--- src/rtl/uart_pkg.sv ---
// Shared types and constants for the memory-mapped UART transmitter.
package uart_pkg;

   typedef enum logic [1:0] {
      IDLE,
      START,
      DATA,
      STOP
   } uart_state_t;

   localparam int ST_FULL    = 0;
   localparam int ST_EMPTY   = 1;
   localparam int ST_BUSY    = 2;
   localparam int ST_OVF     = 3;
   localparam int ST_CNT_LSB = 8;

   localparam logic [31:0] DEF_TX_ADDR   = 32'h1000_0000;
   localparam logic [31:0] DEF_STAT_ADDR = 32'h1000_0004;

endpackage

--- src/rtl/sync_fifo.sv ---
// Single-clock FIFO with fall-through read data.
// A push into a full FIFO is taken only alongside a pop.
module sync_fifo #(
   parameter  int unsigned WIDTH = 8,
   parameter  int unsigned DEPTH = 8,
   localparam int unsigned AW    = $clog2(DEPTH),
   localparam int unsigned CW    = AW + 1
) (
   input  logic             clk,
   input  logic             rst,
   input  logic             push,
   input  logic [WIDTH-1:0] din,
   input  logic             pop,
   output logic [WIDTH-1:0] dout,
   output logic             full,
   output logic             empty,
   output logic [CW-1:0]    count
);

   logic [WIDTH-1:0] mem [DEPTH];
   logic [AW-1:0]    wr_ptr;
   logic [AW-1:0]    rd_ptr;
   logic [CW-1:0]    count_q;
   logic             do_push;
   logic             do_pop;

   assign full    = (count_q == CW'(DEPTH));
   assign empty   = (count_q == '0);
   assign count   = count_q;
   assign dout    = mem[rd_ptr];
   assign do_pop  = pop && !empty;
   assign do_push = push && (!full || do_pop);

   always_ff @(posedge clk) begin
      if (do_push) mem[wr_ptr] <= din;
   end

   always_ff @(posedge clk or posedge rst) begin
      if (rst) begin
         wr_ptr  <= '0;
         rd_ptr  <= '0;
         count_q <= '0;
      end else begin
         if (do_push) wr_ptr <= wr_ptr + 1'b1;
         if (do_pop)  rd_ptr <= rd_ptr + 1'b1;
         unique case ({do_push, do_pop})
            2'b10:   count_q <= count_q + 1'b1;
            2'b01:   count_q <= count_q - 1'b1;
            default: count_q <= count_q;
         endcase
      end
   end

endmodule

--- src/rtl/mmio_uart_tx.sv ---
// Store-driven 8N1 UART transmitter on the core data-memory port,
// with a pollable status word.
module mmio_uart_tx
   import uart_pkg::*;
#(
   parameter int unsigned CLKS_PER_BIT = 16,
   parameter int unsigned FIFO_DEPTH   = 8,
   parameter logic [31:0] TX_ADDR      = DEF_TX_ADDR,
   parameter logic [31:0] STAT_ADDR    = DEF_STAT_ADDR
) (
   input  logic        clk,
   input  logic        rst,
   input  logic        mem_write,
   input  logic [31:0] addr,
   input  logic [31:0] wdata,
   output logic        sel,
   output logic [31:0] rdata,
   output logic        tx,
   output logic        busy
);

   localparam int unsigned CNT_W = $clog2(CLKS_PER_BIT);
   localparam int unsigned CW    = $clog2(FIFO_DEPTH) + 1;
   localparam logic [CNT_W-1:0] CNT_LAST = CNT_W'(CLKS_PER_BIT - 1);

   uart_state_t      state_q, state_n;
   logic [CNT_W-1:0] cnt_q, cnt_n;
   logic [2:0]       bit_q, bit_n;
   logic [7:0]       shreg_q, shreg_n;
   logic             tx_n;
   logic             ovf_q;

   logic             hit_tx;
   logic             hit_stat;
   logic             push;
   logic             pop;
   logic [7:0]       fifo_dout;
   logic             fifo_full;
   logic             fifo_empty;
   logic [CW-1:0]    fifo_count;
   logic             unused_wdata;

   assign hit_tx       = (addr == TX_ADDR);
   assign hit_stat     = (addr == STAT_ADDR);
   assign sel          = hit_tx || hit_stat;
   assign push         = mem_write && hit_tx;
   assign unused_wdata = ^{wdata[31:8]};

   sync_fifo #(
      .WIDTH (8),
      .DEPTH (FIFO_DEPTH)
   ) u_fifo (
      .clk   (clk),
      .rst   (rst),
      .push  (push),
      .din   (wdata[7:0]),
      .pop   (pop),
      .dout  (fifo_dout),
      .full  (fifo_full),
      .empty (fifo_empty),
      .count (fifo_count)
   );

   always_comb begin
      rdata = '0;
      if (hit_stat) begin
         rdata[ST_FULL]           = fifo_full;
         rdata[ST_EMPTY]          = fifo_empty;
         rdata[ST_BUSY]           = busy;
         rdata[ST_OVF]            = ovf_q;
         rdata[ST_CNT_LSB +: CW]  = fifo_count;
      end
   end

   // A dropped push outranks a clear landing on the same edge.
   always_ff @(posedge clk or posedge rst) begin
      if (rst) begin
         ovf_q <= 1'b0;
      end else if (push && fifo_full && !pop) begin
         ovf_q <= 1'b1;
      end else if (mem_write && hit_stat && wdata[ST_OVF]) begin
         ovf_q <= 1'b0;
      end
   end

   always_ff @(posedge clk or posedge rst) begin
      if (rst) begin
         state_q <= IDLE;
         cnt_q   <= '0;
         bit_q   <= '0;
         shreg_q <= '0;
         tx      <= 1'b1;
         busy    <= 1'b0;
      end else begin
         state_q <= state_n;
         cnt_q   <= cnt_n;
         bit_q   <= bit_n;
         shreg_q <= shreg_n;
         tx      <= tx_n;
         busy    <= (state_n != IDLE);
      end
   end

   always_comb begin
      state_n = state_q;
      cnt_n   = cnt_q;
      bit_n   = bit_q;
      shreg_n = shreg_q;
      tx_n    = tx;
      pop     = 1'b0;
      unique case (state_q)
         IDLE: begin
            cnt_n = '0;
            tx_n  = 1'b1;
            if (!fifo_empty) begin
               pop     = 1'b1;
               shreg_n = fifo_dout;
               tx_n    = 1'b0;
               state_n = START;
            end
         end
         START: begin
            if (cnt_q == CNT_LAST) begin
               cnt_n   = '0;
               bit_n   = '0;
               tx_n    = shreg_q[0];
               state_n = DATA;
            end else begin
               cnt_n = cnt_q + 1'b1;
            end
         end
         DATA: begin
            if (cnt_q == CNT_LAST) begin
               cnt_n = '0;
               if (bit_q == 3'd7) begin
                  tx_n    = 1'b1;
                  state_n = STOP;
               end else begin
                  bit_n   = bit_q + 1'b1;
                  shreg_n = shreg_q >> 1;
                  tx_n    = shreg_q[1];
               end
            end else begin
               cnt_n = cnt_q + 1'b1;
            end
         end
         STOP: begin
            if (cnt_q == CNT_LAST) begin
               cnt_n = '0;
               // Chain straight into the next start bit when data waits.
               if (!fifo_empty) begin
                  pop     = 1'b1;
                  shreg_n = fifo_dout;
                  tx_n    = 1'b0;
                  state_n = START;
               end else begin
                  tx_n    = 1'b1;
                  state_n = IDLE;
               end
            end else begin
               cnt_n = cnt_q + 1'b1;
            end
         end
         default: state_n = IDLE;
      endcase
   end

endmodule

--- config.mk ---
export PLATFORM = ihp-sg13g2
export DESIGN_NAME = mmio_uart_tx
export DESIGN_NICKNAME = d
export VERILOG_FILES = /design/src/rtl/uart_pkg.sv /design/src/rtl/sync_fifo.sv /design/src/rtl/mmio_uart_tx.sv
export SDC_FILE = /design/constraint.sdc
export NUM_CORES = 1
export LEC_CHECK = 0
export BUFFER_PORTS_ARGS = -buffer_cell sg13g2_buf_2
export CAP_MARGIN = 25
export CORE_MARGIN = 17
export CORE_UTILIZATION = 35
export CTS_CLUSTER_DIAMETER = 120
export CTS_CLUSTER_SIZE = 7
export DETAILED_ROUTE_END_ITERATION = 7
export PLACE_DENSITY = 0.67
export SLEW_MARGIN = 30
export SYNTH_ARGS = -nofsm -noshare
export SYNTH_HDL_FRONTEND = slang
export SYNTH_SLANG_ARGS = --single-unit
--- constraint.sdc ---
create_clock -name clk -period 2 [get_ports clk]
set_clock_uncertainty 0.05 [all_clocks]
set_input_delay 0.1 -clock clk [delete_from_list [all_inputs] [get_ports clk]]
set_output_delay 0.1 -clock clk [all_outputs]
set_load 0.02 [all_outputs]
--- ihp-sg13g2_excerpts/config.mk ---
# Excerpt of ihp-sg13g2/config.mk
# The design's config.mk overrides what is set with ?=.
export DONT_USE_CELLS += \
sg13g2_lgcp_1 \
sg13g2_sighold \
sg13g2_slgcp_1 \
sg13g2_dfrbp_2
export IO_PLACER_V ?= Metal2
export IO_PLACER_H ?= Metal3
export MIN_ROUTING_LAYER    ?= Metal2
export MAX_ROUTING_LAYER    ?= Metal5
--- ihp-sg13g2_excerpts/tech.lef ---
# Excerpt of ihp-sg13g2/lef/sg13g2_tech.lef
LAYER Metal1
  TYPE ROUTING ;
  DIRECTION HORIZONTAL ;
  PITCH 0.42 ;
  WIDTH 0.16 ;
END Metal1
LAYER Metal2
  TYPE ROUTING ;
  DIRECTION VERTICAL ;
  PITCH 0.48 ;
  WIDTH 0.20 ;
END Metal2
LAYER Metal3
  TYPE ROUTING ;
  DIRECTION HORIZONTAL ;
  PITCH 0.42 ;
  WIDTH 0.20 ;
END Metal3
LAYER Metal4
  TYPE ROUTING ;
  DIRECTION VERTICAL ;
  PITCH 0.48 ;
  WIDTH 0.20 ;
END Metal4
LAYER Metal5
  TYPE ROUTING ;
  DIRECTION HORIZONTAL ;
  PITCH 0.42 ;
  WIDTH 0.20 ;
END Metal5
# Excerpt of ihp-sg13g2/lef/sg13g2_stdcell.lef
SITE CoreSite
  CLASS CORE ;
  SIZE 0.48 BY 3.78 ;
END CoreSite
--- ihp-sg13g2_excerpts/setRC.tcl ---
# Excerpt of ihp-sg13g2/setRC.tcl
# kohm/um and pF/um, for estimates until the routed wires are extracted.
set_layer_rc -layer Metal2 -resistance 2.53519E-03 -capacitance 1.69121E-04
set_layer_rc -layer Metal3 -resistance 1.54329E-03 -capacitance 1.82832E-04
set_layer_rc -layer Metal4 -resistance 6.31424E-04 -capacitance 1.66454E-04
set_layer_rc -layer Metal5 -resistance 6.84051E-04 -capacitance 8.57431E-05
set_wire_rc -signal -resistance 2.07259E-03 -capacitance 1.73072E-04
set_wire_rc -clock -resistance 2.48603E-03 -capacitance 1.44812E-04
--- ihp-sg13g2_excerpts/cells.lib ---
/* Parts of the Liberty data used for synthesis and timing (excerpt, values as in the source).
   Cells: for some kinds of gate, the type with the most instances after synthesis of the first run.
   Some cells of the worst setup path after synthesis of the first run are included. Some of that
   path's arcs have their delay table, with only the index points near the path's slews and loads.
   Of an arc's conditions, only those that set its delay on the path are kept. Further tables are
   examples, with their first few index points only. Other cells, attributes and tables are omitted.
   */
/* ihp-sg13g2/lib/sg13g2_stdcell_typ_1p20V_25C.lib */
library (sg13g2_stdcell_typ_1p20V_25C) {
  delay_model : table_lookup;
  capacitive_load_unit (1,pf);
  leakage_power_unit : "1pW";
  time_unit : "1ns";
  voltage_unit : "1V";
  nom_temperature : 25;
  nom_voltage : 1.2;
  operating_conditions (sg13g2_stdcell_typ_1p20V_25C) {
    process : 1;
    temperature : 25;
    voltage : 1.2;
  }
  power_lut_template (POWER_7x7ds1) {
    variable_1 : input_transition_time;
    variable_2 : total_output_net_capacitance;
  }
  lu_table_template (TIMING_DELAY_7x7ds1) {
    variable_1 : input_net_transition;
    variable_2 : total_output_net_capacitance;
  }
  power_lut_template (passive_POWER_7x1ds1) {
    variable_1 : input_transition_time;
  }
  cell (sg13g2_buf_1) {
    area : 7.2576;
    cell_leakage_power : 110.317;
    pin (X) {
      direction : "output";
      function : "A";
    }
    pin (A) {
      direction : "input";
      capacitance : 0.00226339;
    }
  }
  cell (sg13g2_buf_8) {
    area : 23.5872;
    pin (X) {
      direction : "output";
      function : "A";
      timing () {
        related_pin : "A";
        timing_sense : positive_unate;
        timing_type : combinational;
        cell_rise (TIMING_DELAY_7x7ds1) {
          index_1 ("0.0966, 0.174, 0.3294");
          index_2 ("0.001, 0.1872");
          values ( \
            "0.0936785, 0.167695", \
            "0.118276, 0.194256", \
            "0.153844, 0.234287" \
          );
        }
      }
    }
    pin (A) {
      direction : "input";
      capacitance : 0.00856578;
    }
  }
  cell (sg13g2_dfrbpq_1) {
    area : 48.9888;
    cell_leakage_power : 510.516;
    pin (Q) {
      direction : "output";
      function : "IQ";
    }
    pin (CLK) {
      direction : "input";
      capacitance : 0.00276968;
      internal_power () {
        rise_power (passive_POWER_7x1ds1) {
          index_1 ("0.0186, 0.0966");
          values ( \
            "0.0110468, 0.0106605" \
          );
        }
      }
    }
    pin (D) {
      direction : "input";
      capacitance : 0.00141962;
    }
    pin (RESET_B) {
      direction : "input";
      capacitance : 0.00508666;
    }
    ff (IQ,IQN) {
      clear : "RESET_B'";
      clocked_on : "CLK";
      next_state : "D";
    }
  }
  cell (sg13g2_mux2_1) {
    area : 18.144;
    cell_leakage_power : 246.339;
    pin (X) {
      direction : "output";
      function : "(!S*A0)+(S*A1)";
      timing () {
        related_pin : "S";
        timing_sense : negative_unate;
        timing_type : combinational;
        when : "(A0 * !A1)";
        cell_fall (TIMING_DELAY_7x7ds1) {
          index_1 ("0.0186, 0.0966");
          index_2 ("0.001, 0.0234");
          values ( \
            "0.138607, 0.204684", \
            "0.171992, 0.237997" \
          );
        }
      }
      internal_power () {
        related_pin : "S";
        rise_power (POWER_7x7ds1) {
          index_1 ("0.0186, 0.0966");
          index_2 ("0.001, 0.0234, 0.039");
          values ( \
            "0.00907677, 0.00945737, 0.00948487", \
            "0.00898543, 0.00934673, 0.00940513" \
          );
        }
      }
    }
    pin (A0) {
      direction : "input";
      capacitance : 0.00278055;
    }
    pin (A1) {
      direction : "input";
      capacitance : 0.00288461;
    }
    pin (S) {
      direction : "input";
      capacitance : 0.00505031;
    }
  }
  cell (sg13g2_nand2_1) {
    area : 7.2576;
    cell_leakage_power : 81.2456;
    pin (Y) {
      direction : "output";
      function : "!(A*B)";
    }
    pin (A) {
      direction : "input";
      capacitance : 0.00288593;
    }
    pin (B) {
      direction : "input";
      capacitance : 0.00297812;
    }
  }
  cell (sg13g2_nand3_1) {
    area : 9.072;
    pin (Y) {
      direction : "output";
      function : "!(A*B*C)";
      timing () {
        related_pin : "A";
        timing_sense : negative_unate;
        timing_type : combinational;
        cell_fall (TIMING_DELAY_7x7ds1) {
          index_1 ("0.174, 0.3294, 0.6408");
          index_2 ("0.001, 0.0234, 0.039");
          values ( \
            "0.0856332, 0.252329, 0.347774", \
            "0.108146, 0.311207, 0.416124", \
            "0.140848, 0.401689, 0.527262" \
          );
        }
      }
    }
    pin (A) {
      direction : "input";
      capacitance : 0.00287977;
    }
    pin (B) {
      direction : "input";
      capacitance : 0.00300949;
    }
    pin (C) {
      direction : "input";
      capacitance : 0.00297917;
    }
  }
  cell (sg13g2_nand4_1) {
    area : 10.8864;
    pin (Y) {
      direction : "output";
      function : "!(A*B*C*D)";
      timing () {
        related_pin : "D";
        timing_sense : negative_unate;
        timing_type : combinational;
        cell_fall (TIMING_DELAY_7x7ds1) {
          index_1 ("0.0186, 0.0966");
          index_2 ("0.001, 0.0234");
          values ( \
            "0.0829563, 0.26089", \
            "0.108794, 0.289985" \
          );
        }
      }
    }
    pin (A) {
      direction : "input";
      capacitance : 0.00287103;
    }
    pin (B) {
      direction : "input";
      capacitance : 0.00301034;
    }
    pin (C) {
      direction : "input";
      capacitance : 0.00302907;
    }
    pin (D) {
      direction : "input";
      capacitance : 0.00299934;
    }
  }
  cell (sg13g2_nor3_2) {
    area : 16.3296;
    pin (Y) {
      direction : "output";
      function : "!(A+B+C)";
      timing () {
        related_pin : "A";
        timing_sense : negative_unate;
        timing_type : combinational;
        cell_rise (TIMING_DELAY_7x7ds1) {
          index_1 ("0.0966, 0.174, 0.3294");
          index_2 ("0.001, 0.0468");
          values ( \
            "0.0948904, 0.301871", \
            "0.109775, 0.323608", \
            "0.128533, 0.362803" \
          );
        }
      }
    }
    pin (A) {
      direction : "input";
      capacitance : 0.00575969;
    }
    pin (B) {
      direction : "input";
      capacitance : 0.0057518;
    }
    pin (C) {
      direction : "input";
      capacitance : 0.00557185;
    }
  }
  cell (sg13g2_nor4_2) {
    area : 21.7728;
    pin (Y) {
      direction : "output";
      function : "!(A+B+C+D)";
      timing () {
        related_pin : "A";
        timing_sense : negative_unate;
        timing_type : combinational;
        cell_rise (TIMING_DELAY_7x7ds1) {
          index_1 ("0.0186, 0.0966");
          index_2 ("0.001, 0.0468, 0.078");
          values ( \
            "0.111204, 0.386114, 0.570494", \
            "0.13666, 0.41212, 0.597162" \
          );
        }
      }
      timing () {
        related_pin : "D";
        timing_sense : negative_unate;
        timing_type : combinational;
        cell_rise (TIMING_DELAY_7x7ds1) {
          index_1 ("0.174, 0.3294");
          index_2 ("0.001, 0.0468");
          values ( \
            "0.10441, 0.392836", \
            "0.129409, 0.45039" \
          );
        }
      }
    }
    pin (A) {
      direction : "input";
      capacitance : 0.00575888;
    }
    pin (B) {
      direction : "input";
      capacitance : 0.00571716;
    }
    pin (C) {
      direction : "input";
      capacitance : 0.00567206;
    }
    pin (D) {
      direction : "input";
      capacitance : 0.00553397;
    }
  }
  cell (sg13g2_o21ai_1) {
    area : 9.072;
    cell_leakage_power : 126.64;
    pin (Y) {
      direction : "output";
      function : "!((A1+A2)*B1)";
    }
    pin (A1) {
      direction : "input";
      capacitance : 0.00337155;
    }
    pin (A2) {
      direction : "input";
      capacitance : 0.0033406;
    }
    pin (B1) {
      direction : "input";
      capacitance : 0.00320963;
    }
  }
}
; ---- After elaboration in Yosys (flattened, before gate mapping)
; Memory sizes are Yosys's and may differ from the RTL's.
; Index checks and enable logic that the tools add are counted.
; W data, S select, Z words.
[totals]
regBits = 30
mem_bits_rw = 64
in_bits = 67
word_cells = 88
n_memories = 1
[classes]
add_sub_neg = 6
eq_ne = 14
n_mux = 34
n_reduce_logical = 23
[mem_list]
columns = memory, words, width, rd, rd_ports_with_merged_regs, write_ports, line_no
row1 = u_fifo.mem, 8, 8, 1, 0, 1, sync_fifo.sv:20  ; logic [WIDTH-1:0] mem [DEPTH];
[op_table]
columns = op, count
row1 = $eq A32 B29 Y1 const B, 2
row2 = $mux W8, 4
row3 = $pmux W8 S3, 1
row4 = $pmux W4 S2, 2
row5 = $mux W1, 12
row6 = $mux W4, 3
row7 = $mux W2, 5
row8 = $add A3 B1 Y3 const B, 3
row9 = $mux W3, 3
row10 = $add A4 B1 Y4 const B, 2
row11 = $eq A4 B4 Y1 const B, 2
row12 = $ne A2 B2 Y1 const B, 4
row13 = $pmux W2 S4, 1
row14 = $reduce_and A4 Y1, 2
row15 = $reduce_bool A2 Y1, 4
row16 = $logic_and A1 B1 Y1, 7
row17 = $eq A2 B2 Y1 const B, 3
row18 = $pmux W3 S2, 1
row19 = $eq A2 B1 Y1 const B, 2
row20 = $logic_not A4 Y1, 1
row21 = $pmux W1 S4, 1
row22 = $sub A4 B1 Y4 const B, 1
row23 = $eq A3 B3 Y1 const B, 1
row24 = $logic_not A1 Y1, 3
row25 = other kinds (6), 7

; ---- Logic depth before layout (Yosys ltp)
; Gate-level depths: netlist of the first run.
[logic_depth]
depth_word = 9
mapped_depth = 10
depth_no_buf = 6

; ---- Cells and area by module
; A second synthesis of the first run with hierarchy kept.
[hier_totals]
cells_unflattened = 383
hier_area_um2 = 8645.6
[by_module_without_submodules]
columns = module, n_inst, cells_per_inst, area_each_um2
row1 = sync_fifo, 1, 235, 6326.8
row2 = mmio_uart_tx, 1, 148, 2318.8

; ---- Worst setup path before layout of the first run
; No wires, ideal clock.
[synth_timing]
kind = input port to flip-flop
from = input port addr[7]
to = memory u_fifo.mem[0][3]
setup_ps = 122
arrival_ps = 1336
required_ps = 1828
slack_ps = 492
cell_stages = 7
path_buffers = 1
cell_sequence = nor4_2 > nand4_1 > nor3_2 > nand3_1 > nor4_2 > buf_8 > mux2_1
[synth_via]
elab_chain_len = 5
[synth_rtl]
columns = element, line_no
row1 = "start, declared", mmio_uart_tx.sv:14  ; input logic [31:0] addr,
row2 = $eq A32 B29 Y1, mmio_uart_tx.sv:43  ; assign hit_tx = (addr == TX_ADDR);
row3 = $logic_and A1 B1 Y1, mmio_uart_tx.sv:46  ; assign push = mem_write && hit_tx;
row4 = $logic_and A1 B1 Y1, sync_fifo.sv:32  ; assign do_push = push && (!full || do_pop);
row5 = $mux W1, sync_fifo.sv:35  ; if (do_push) mem[wr_ptr] <= din;
row6 = $mux W1 (not written as such), sync_fifo.sv:35
row7 = "end, declared", sync_fifo.sv:20
; Every way passes these cells.

; ---- Worst setup path after layout of the first run
[layout_timing]
from = register cnt_q[1]
to = memory u_fifo.mem[1][3]
[layout_via]
elab_chain_len = 8
[layout_rtl]
columns = element, line_no
row1 = "start, declared", mmio_uart_tx.sv:27  ; logic [CNT_W-1:0] cnt_q, cnt_n;
row2 = "start signal, assigned", mmio_uart_tx.sv:96  ; cnt_q <= cnt_n;
row3 = $eq A4 B4 Y1, mmio_uart_tx.sv:148  ; if (cnt_q == CNT_LAST) begin
row4 = $mux W1, mmio_uart_tx.sv:148
row5 = $pmux W1 S2, mmio_uart_tx.sv:111  ; unique case (state_q)
row6 = $logic_and A1 B1 Y1, sync_fifo.sv:31  ; assign do_pop = pop && !empty;
row7 = $logic_or A1 B1 Y1, sync_fifo.sv:32
row8 = $logic_and A1 B1 Y1, sync_fifo.sv:32
row9 = $mux W1, sync_fifo.sv:35
row10 = $mux W1 (not written as such), sync_fifo.sv:35
; Every way passes these cells.

; ---- Cells and area after synthesis of the first run, for the excerpt's cell types
[synth_cell_usage]
columns = cell, count, total_area_um2
row1 = dfrbpq_1, 94, 4604.9
row2 = mux2_1, 67, 1215.6
row3 = buf_1, 43, 312.1
row4 = nand2_1, 25, 181.4
row5 = o21ai_1, 24, 217.7
row6 = nand3_1, 15, 136.1
row7 = buf_8, 8, 188.7
row8 = nand4_1, 8, 87.1
row9 = nor4_2, 7, 152.4
row10 = nor3_2, 1, 16.3
row11 = types not in the excerpt (22), 112, 1569.3
row12 = total, 404, 8681.8

; ---- Worst setup path after synthesis of the first run, arc by arc
; No wires, ideal clock.
[synth_launch]
kind = input port to flip-flop
port_arrival_ns = 0.1000
[synth_arcs]
columns = cell, pins, edges, in_slew_ns, fanout, load_cap_pF, cell_delay_ns
row1 = nor4_2, A->Y, fall->rise, 0.0000, 1, 0.0031, 0.1179
row2 = nand4_1, D->Y, rise->fall, 0.0886, 1, 0.0058, 0.1451
row3 = nor3_2, A->Y, fall->rise, 0.1037, 7, 0.0371, 0.2599
row4 = nand3_1, A->Y, rise->fall, 0.2668, 4, 0.0214, 0.2707
row5 = nor4_2, D->Y, fall->rise, 0.2301, 1, 0.0087, 0.1640
row6 = buf_8, A->X, rise->rise, 0.1588, 8, 0.0408, 0.1296
row7 = mux2_1, S->X, rise->fall, 0.0396, 1, 0.0014, 0.1489
[synth_capture]
arrival_ns = 1.3360
required_ns = 1.8278
slack_ns = 0.4918

==> impl_metrics.yaml, run 1 <==
outcome:
  status: "complete, but fails checks"
  violations: "fanout limit"
grt:
  grtUsageTotal: 0.0560
  grt_pass1_vias: 3300
  grt_pass1_wl_mm: 23.1
  gr-total-overflow: 0
  grt_max_degree: 17
  antenna_found_initial: 0
die:
  dieWidth_um: 191
  nWellTaps: 0
  num_io_pins: 102
  die_h_um: 191
  core-area_sq_mm: 0.0243
  initial_core_util: 0.357
  row_count: 41
  die_area_sq_mm: 0.0367
logic_synthesis:
  avgSynthCellArea_sq_um: 21.5
  synth_seq_cells: 94
  seq_area_frac_synth: 0.530
  synth-main-ff-cell: "dfrbpq_1"
  syn_area_sq_mm: 0.00868
  synthDistinctLibCells: 32
  synth_cells: 404
  yosysWarnings: 1
timing:
  finalSetupTns_ns: 0
  finalHoldViolations: 0
  fanout_violations: 1
  rsz0062_at_grt: "false"
  relSlewSlack: 0.826
  worst_slack_ns: 0.214
  fmax_mhz: 560
  finalCritPeriodShare: 0.893
  fin_hold_ws_ns: 0.00448
  slew_violations: 0
  post-route-min-period_ns: 1.79
  tightestPinTransition_ns: 0.437
  finalSetupViolCount: 0
drt:
  remaining_drc_errors: 0
  routedWlPerCell_um: 28.3
  vias_per_cell: 5.88
  dr.pass1.iters: 4
  route.vias.total: 3136
  ant_nets: 0
  dr.first_iter.drc_count: 200
  wl_mm: 15.1
power_and_ir_drop:
  leakage_nw: 941
  cellPowerDensity_mw_per_mm2: 436
  ir_worst_vdd_v: 0.00723
  totalPowerFinal_mw: 4.47
setup_path:
  cp.required_ns: 2.12
  cp_slowest_cell: "and4_1"
  r2r_slack_ns: 0.21
  regToRegEndpoint: "u_fifo.mem[1][3]$_DFFE_PP_"
  r2r_start: "cnt_q[1]$_DFF_PP0_"
  cp-end-kind: "flop"
  critPathMaxFanout: 8
  reg2reg_depth: 7
  worst_path_most_repeated_cell: "nand3_1"
  path_buf_inv: 1
  cp.arrival_ns: 1.91
  cpPeakStageDelay_ns: 0.28
  path_cells: "and4_1, nand3_1, nand4_1, nand3_1, nor4_2, buf_2, mux2_1"
  critPathTopFamily: "simple AND/OR/NAND/NOR gates"
  start_kind: "flop"
  criticalPathCategory: "reg2reg"
cells_and_area:
  final_common_cell: "dfrbpq_1"
  drive_gt1_frac: 0.165
  multi_input_area_sq_mm: 0.00340
  nets: 600
  seq_area_sq_mm: 0.00460
  syn_to_final_growth_pct: 18.1
  num-fill-cells: 1436
  final_area_sq_mm: 0.0103
  antenna_cells: 0
  layout_common_cells: "94 x dfrbpq_1, 67 x mux2_1, 64 x tiehi"
place:
  gp_congestion: 0.490
  dp_hpwl_mm: 11.3
  pre_cts_ws_ns: 0.215
  place_area_sq_mm: 0.00940
  numPortBuffers: 53
run:
  max_cap_viol_count: 0
clocking:
  cts_inserted_buffers: 17
  clk_pin_slew_worst_paths_ns: 0.03
  cts_tree: "done"
  htree_levels: 4
  postCtsSetupRepairBufs: 0
  cts_root_buf: "buf_8"
  cts_sinks: 94
  cts_buffer_depth: 2
  clkLatencyLatePin_ns: 0.29
  cts_resized: 0
hold_path:
  hold_start: "wdata[0]"
  hold_end: "u_fifo.mem[7][0]$_DFFE_PP_"
  worstHoldPathCells: 2
  hold_path_class: "in2reg"
==> area by class of cell <==
cell class              instances  area share
inverters                       8     0.00425
multi-input cells             238       0.331
tie cells                      88      0.0623
repair buffers                 86      0.0791
flip-flops and latches         94       0.449
clock inverters                 2     0.00106
clock buffers                  17      0.0731
==> cells by family after synthesis <==
| group | Yosys count | share of synthesized area |
|---|---|---|
| simple gates | 101 | 0.114 |
| xor+xnor | 14 | 0.0234 |
| flops | 94 | 0.530 |
| mux | 83 | 0.210 |
| compound gates | 40 | 0.0437 |
| buf+inv | 70 | 0.0767 |
| other cells | 2 | 0.00167 |
==> repair_timing <==
| item | CTS | global route |
|---|---|---|
| hold endpoints to repair | 18 | 1 |
| setup endpoints to repair | 0 | 0 |
| hold buffers | 5 | 1 |
==> power breakdown <==
| part | switching, mW | total (mW) | internal (mW) |
|---|---|---|---|
| combinational | 0.0978 | 0.153 | 0.0552 |
| clock | 0.547 | 1.75 | 1.20 |
| sequential | 0.0118 | 2.57 | 2.56 |
==> synth_stat cells, types with 3 or more instances <==
cell | n | share of area
o21ai_1 | 24 | 0.025
buf_8 | 8 | 0.022
nor4_2 | 7 | 0.018
a21oi_1 | 10 | 0.010
buf_2 | 7 | 0.0073
a22oi_1 | 4 | 0.0050
nand4_1 | 8 | 0.010
buf_1 | 43 | 0.036
xnor2_1 | 12 | 0.020
nand3_1 | 15 | 0.016
nand2_1 | 25 | 0.021
buf_4 | 4 | 0.0067
dfrbpq_1 | 94 | 0.53
inv_1 | 8 | 0.0050
and2_1 | 11 | 0.011
nand2b_1 | 9 | 0.0094
mux2_1 | 67 | 0.14
nor3_1 | 3 | 0.0031
nor2_1 | 11 | 0.0092
nor4_1 | 3 | 0.0038
mux4_1 | 16 | 0.070
==> per-stage QoR <==
stage                      util  instances
after floorplan               -        490
after global placement    0.386        508
after detailed placement  0.386        508
after CTS                 0.421        532
after global routing      0.422        533
final                     0.422        533
==> worst reg2reg max path, stage by stage (launching register included) <==
cell	delay, ns
dfrbpq_1	0.23
and4_1	0.28
nand3_1	0.16
nand4_1	0.12
nand3_1	0.25
nor4_2	0.14
buf_2	0.23
mux2_1	0.21
==> flip-flops by register name (all words and copies together) (netlist names), 2 cells and up <==
register / count
u_fifo.rd_ptr: 3
u_fifo.mem: 64
u_fifo.wr_ptr: 3
state_q: 2
shreg_q: 8
u_fifo.count: 4
cnt_q: 4
bit_q: 3
==> per-layer routing <==
metal / track usage / part of all wire / wire (um) / vias to the layer above
Metal1: - / - / - / 1655
Metal2: 0.145 / 0.57 / 8640 / 1432
Metal3: 0.0842 / 0.41 / 6220 / 47
Metal4: 0.00134 / 0.015 / 221 / 2
Metal5: 0 / 0.00086 / 13 / -
==> worst max-delay path by stage <==
| stage | slack (ns) | cells past startpoint | from | endpoint |
|---|---|---|---|---|
| floorplan | 0.49 | 7 | addr[7] | u_fifo.mem[0][3]$_DFFE_PP_ |
| CTS | 0.18 | 7 | cnt_q[1]$_DFF_PP0_ | u_fifo.mem[5][6]$_DFFE_PP_ |
| finish | 0.21 | 7 | cnt_q[1]$_DFF_PP0_ | u_fifo.mem[1][3]$_DFFE_PP_ |
| global route | 0.08 | 7 | cnt_q[1]$_DFF_PP0_ | u_fifo.mem[2][3]$_DFFE_PP_ |
| global placement | 0.28 | 7 | cnt_q[0]$_DFF_PP0_ | u_fifo.mem[3][6]$_DFFE_PP_ |
| detailed placement | 0.21 | 7 | cnt_q[1]$_DFF_PP0_ | u_fifo.mem[1][6]$_DFFE_PP_ |
(Power assumes the default switching activity.)
==> run 2, diff against run 1 <==
PLACE_DENSITY = 0.54   (was 0.67)
==> run 2 against run 1 <==
The run still ends with fanout limit unresolved; worst hold slack gained 0.012 ns; worst setup slack better by 0.089 ns; sequential power hardly changed; via count decreased by 2.2%; first-iteration DRC count shrank 18%; highest routed layer is now Metal4.
==> impl_metrics.yaml, run 2 (synthesis gave the netlist of run 1 again) <==
die:
  dieWidth_um: 191
  num_io_pins: 102
  die_area_sq_mm: 0.0367
  die_h_um: 191
  initial_core_util: 0.357
  core-area_sq_mm: 0.0243
  nWellTaps: 0
  row_count: 41
timing:
  post-route-min-period_ns: 1.70
  finalSetupTns_ns: 0
  worst_slack_ns: 0.303
  fanout_violations: 1
  finalSetupViolCount: 0
  fmax_mhz: 589
  finalCritPeriodShare: 0.848
  slew_violations: 0
  tightestPinTransition_ns: 0.275
  finalHoldViolations: 0
  relSlewSlack: 0.890
  rsz0062_at_grt: "false"
cells_and_area:
  drive_gt1_frac: 0.166
  regMostFlops: "u_fifo.mem"
  syn_to_final_growth_pct: 18.3
  post-route-util: 0.422
  instances_no_fill: 536
  layout_common_cells: "94 x dfrbpq_1, 67 x mux2_1, 64 x tiehi"
  reg_top3: "u_fifo.mem (64), shreg_q (8)"
  nets: 603
  largest_reg_flops: 64
  final_common_cell: "dfrbpq_1"
  antenna_cells: 0
power_and_ir_drop:
  ir_worst_vdd_v: 0.00627
  power_switching_uw: 653
  p_int_mw: 3.81
  leakage_nw: 941
  p_seq_frac: 0.576
  cellPowerDensity_mw_per_mm2: 435
  combPwrFrac: 0.034
  power.share.switching: 0.146
  clkPwrFrac: 0.391
setup_path:
  critPathMaxFanout: 8
  r2r_slack_ns: 0.30
  start_kind: "flop"
  startpoint: "cnt_q[0]$_DFF_PP0_"
  cp.required_ns: 2.13
  cp.arrival_ns: 1.82
  criticalPathCategory: "reg2reg"
  r2r_start: "cnt_q[0]$_DFF_PP0_"
  cp-end-kind: "flop"
drt:
  wl_mm: 14.9
  ant_nets: 0
  wl_metal2_mm: 8.38
  routedWlPerCell_um: 27.9
  metal3_length_mm: 6.29
  dr.first_iter.drc_count: 165
  route.vias.total: 3066
  remaining_drc_errors: 0
  wl_metal4_um: 266
  topRoutingLayerUsed: "Metal4"
  vias_per_cell: 5.72
  dr.pass1.iters: 4
grt:
  grt_pass1_vias: 3322
  grtUsageTotal: 0.0568
  grt_max_degree: 17
  gr-total-overflow: 0
  grt_pass1_wl_mm: 23.2
  antenna_found_initial: 0
hold_path:
  hold_path_class: "in2reg"
  hold_start: "wdata[0]"
clocking:
  postCtsSetupRepairBufs: 0
  cts_inserted_buffers: 17
  cts_root_buf: "buf_8"
  cts_tree: "done"
  cts_sinks: 94
  cts_buffer_depth: 2
  htree_levels: 4
  clk_pin_slew_worst_paths_ns: 0.03
  clkLatencyLatePin_ns: 0.29
place:
  pre_cts_ws_ns: 0.299
  numPortBuffers: 53
  dp_hpwl_mm: 11.1
  dp.cells: 510
  gp_congestion: 0.515
run:
  max_cap_viol_count: 0
outcome:
  violations: "fanout limit"
  status: "complete, but fails checks"
## run 2: cell count changes in the layout (fill, tap and decap cells not counted), sizes merged
| cell | previous run | this run |
|---|---|---|
| dlygate4sd3 | 6 | 7 |
| buf | 97 | 99 |
## run 2: power groups by stage
stage	combinational, mW	clock, mW	sequential [mW]
global route	0.170	1.84	2.57
CTS	0.146	1.78	2.57
finish	0.150	1.74	2.57
global placement	0.131	0	2.59
floorplan	0.0988	0	2.59
detailed placement	0.134	0	2.59
## run 2: path summary, 6_finish.rpt
kind / endpoint / cells past startpoint
hold reg to reg: shreg_q[5]$_DFFE_PP0P_ / 2
setup / recovery: u_fifo.mem[3][5]$_DFFE_PP_ / 7
min in group asynchronous: shreg_q[0]$_DFFE_PP0P_ / 2
max in group asynchronous: busy$_DFF_PP0_ / 4
setup reg to reg: u_fifo.mem[3][5]$_DFFE_PP_ / 7
hold / removal: u_fifo.mem[0][0]$_DFFE_PP_ / 2
## run 2: layout make-up
type / count / area [sq um]
Inverter: 8 / 43.5
Sequential cell: 94 / 4600
Timing Repair Buffer: 89 / 829
Tie cell: 88 / 639
Clock buffer: 17 / 749
Multi-Input combinational cell: 238 / 3400
Clock inverter: 2 / 10.9
Fill cell: 1431 / 14100
## run 2: critical path, cell delays in order (launching register included)
cell	delay, ns
dfrbpq_1	0.24
and4_1	0.18
nand3_1	0.14
nand4_1	0.14
nand3_1	0.25
nor4_2	0.15
buf_2	0.22
mux2_1	0.20
## run 2: what timing repair did
| item | 4_1_cts | 5_1_grt |
|---|---|---|
| endpoints found under the setup margin | 0 | 0 |
| gates resized for setup | 0 | 0 |
| endpoints found under the hold margin | 18 | 0 |
| hold buffers | 7 | 0 |
## run 2: stage by stage
step | hold slack, ns | instance area (sq um) | power (mW)
final | 0.0162 | 10300 | 4.47
after floorplan | 0.131 | 9310 | 2.69
after global routing | 0.00627 | 10300 | 4.59
after CTS | 0.00660 | 10300 | 4.49
after detailed placement | 0.208 | 9400 | 2.73
after global placement | 0.209 | 9400 | 2.73
## run 2: per-layer routing
metal,global-route usage,up-vias
Metal5,0,-
Metal3,0.0875,32
Metal2,0.146,1376
Metal1,-,1658
Metal4,0,0
==> run 3, diff against run 2 <==
clock period = 1.75 ns   (was 2 ns; I/O delays follow)
==> run 3 against run 2 <==
The run still ends with fanout limit unresolved; clock power increased by 16%; die area is the same; global-route usage barely moved; maximum frequency is 6.7% higher; first-iteration DRC count rose by 3.0%; via count up 0.55%; wire length down 0.27%; critical path depth grew 1; count of clock-buffer cells in the layout stayed put; cell area is 0.80% higher; power grew 15%; cell count rose by 1.3%; largest cell class unchanged; largest power group unchanged.
==> impl_metrics.yaml, run 3 (synthesis gave the netlist of run 1 again) <==
grt:
  grt_max_degree: 17
  grtUsageTotal: 0.0572
  grt_pass1_wl_mm: 23.5
  grt_pass1_vias: 3390
  antenna_found_initial: 0
  gr-total-overflow: 0
die:
  initial_core_util: 0.357
  num_io_pins: 102
  row_count: 41
  die_area_sq_mm: 0.0367
  core-area_sq_mm: 0.0243
  die_h_um: 191
  nWellTaps: 0
  dieWidth_um: 191
cells_and_area:
  layout_common_cells: "94 x dfrbpq_1, 67 x mux2_1, 64 x tiehi"
  reg_top3: "u_fifo.mem (64), shreg_q (8)"
  final_common_cell: "dfrbpq_1"
  syn_to_final_growth_pct: 19.3
  regMostFlops: "u_fifo.mem"
  num-fill-cells: 1412
  nets: 610
  largest_reg_flops: 64
  antenna_cells: 0
  drive_gt1_frac: 0.166
drt:
  route.vias.total: 3083
  routedWlPerCell_um: 27.4
  ant_nets: 0
  remaining_drc_errors: 0
  dr.pass1.iters: 4
  vias_per_cell: 5.68
  dr.first_iter.drc_count: 170
  wl_mm: 14.9
clocking:
  cts_inserted_buffers: 17
  cts_tree: "done"
  clkLatencyLatePin_ns: 0.29
  htree_levels: 4
  clk_pin_slew_worst_paths_ns: 0.03
  cts_buffer_depth: 2
  cts_resized: 0
  cts_sinks: 94
  cts_root_buf: "buf_8"
setup_path:
  r2r_start: "cnt_q[1]$_DFF_PP0_"
  regToRegEndpoint: "u_fifo.mem[0][3]$_DFFE_PP_"
  endpoint: "u_fifo.mem[0][3]$_DFFE_PP_"
  critPathMaxFanout: 8
  startpoint: "cnt_q[1]$_DFF_PP0_"
  start_kind: "flop"
  criticalPathCategory: "reg2reg"
  cp.required_ns: 1.87
  r2r_slack_ns: 0.16
  cp.arrival_ns: 1.71
  cp-end-kind: "flop"
  reg2reg_depth: 8
timing:
  relSlewSlack: 0.889
  finalCritPeriodShare: 0.908
  rsz0062_at_grt: "false"
  fmax_mhz: 629
  finalSetupTns_ns: 0
  tightestPinTransition_ns: 0.278
  fin_hold_ws_ns: 0.127
  finalSetupViolCount: 0
  finalHoldViolations: 0
  fanout_violations: 1
  slew_violations: 0
  post-route-min-period_ns: 1.59
place:
  gp_congestion: 0.515
  dp_hpwl_mm: 11.0
  numPortBuffers: 53
power_and_ir_drop:
  cellPowerDensity_mw_per_mm2: 496
  leakage_nw: 937
  totalPowerFinal_mw: 5.13
  ir_worst_vdd_v: 0.00337
hold_path:
  hold_path_class: "in2reg"
  worstHoldPathCells: 3
run:
  max_cap_viol_count: 0
outcome:
  status: "complete, but fails checks"
  violations: "fanout limit"
[run 3: cell count changes in the layout (fill, tap and decap cells not counted)]
cell,change
dlygate4sd3_1,+2
buf_4,+2
buf_2,-1
buf_1,+4
[run 3: final cells by class]
type                    instances  area (sq um)  share of cell area
flip-flops and latches         94          4600               0.445
multi-input cells             238          3400               0.328
repair buffers                 96           911              0.0880
clock buffers                  17           749              0.0724
tie cells                      88           639              0.0617
inverters                       8          43.5             0.00421
clock inverters                 2          10.9             0.00105
[run 3: repair_timing]
action | CTS | global route
endpoints found under the setup margin | 0 | 32
setup buffers | 0 | 1
hold buffers | 9 | 0
endpoints found under the hold margin | 54 | 0
[run 3: critical path, stage by stage, from the launching register on]
cell      delay, ns
dfrbpq_1       0.23
and4_1         0.20
nand3_1        0.13
nand4_1        0.13
nand3_1        0.11
buf_4          0.11
nor4_2         0.09
buf_2          0.21
mux2_1         0.20
[run 3: layer usage]
metal   GRT usage  up-vias  wire, um
Metal5          0        -         0
Metal4          0        0       281
Metal3     0.0899       32      6400
Metal2      0.145     1376      8220
Metal1          -     1675         -
[run 3: worst min path at each step]
stage / start / end / slack, ns
after floorplan: addr[2] / ovf_q$_DFFE_PP0P_ / 0.12
after global placement: addr[2] / ovf_q$_DFFE_PP0P_ / 0.20
after detailed placement: addr[2] / ovf_q$_DFFE_PP0P_ / 0.20
after CTS: wdata[3] / u_fifo.mem[3][3]$_DFFE_PP_ / 0.12
after global routing: wdata[3] / u_fifo.mem[5][3]$_DFFE_PP_ / 0.14
final: wdata[3] / u_fifo.mem[3][3]$_DFFE_PP_ / 0.13
[run 3: through the flow]
step	cells	worst slack (ns)	utilization	area, sq um
5_1_grt	543	0.0214	0.426	10400
4_1_cts	542	0.0309	0.425	10300
6_report	543	0.161	0.426	10400
3_5_place_dp	514	0.0468	0.388	9430
2_1_floorplan	490	0.253	-	9310
3_3_place_gp	514	0.0966	0.388	9430
[run 3: where the power goes]
part | total, mW | internal, mW | switching (mW)
combinational | 0.176 | 0.0668 | 0.109
clock | 2.02 | 1.37 | 0.648
sequential | 2.94 | 2.92 | 0.0141
total | 5.13 | 4.36 | 0.771
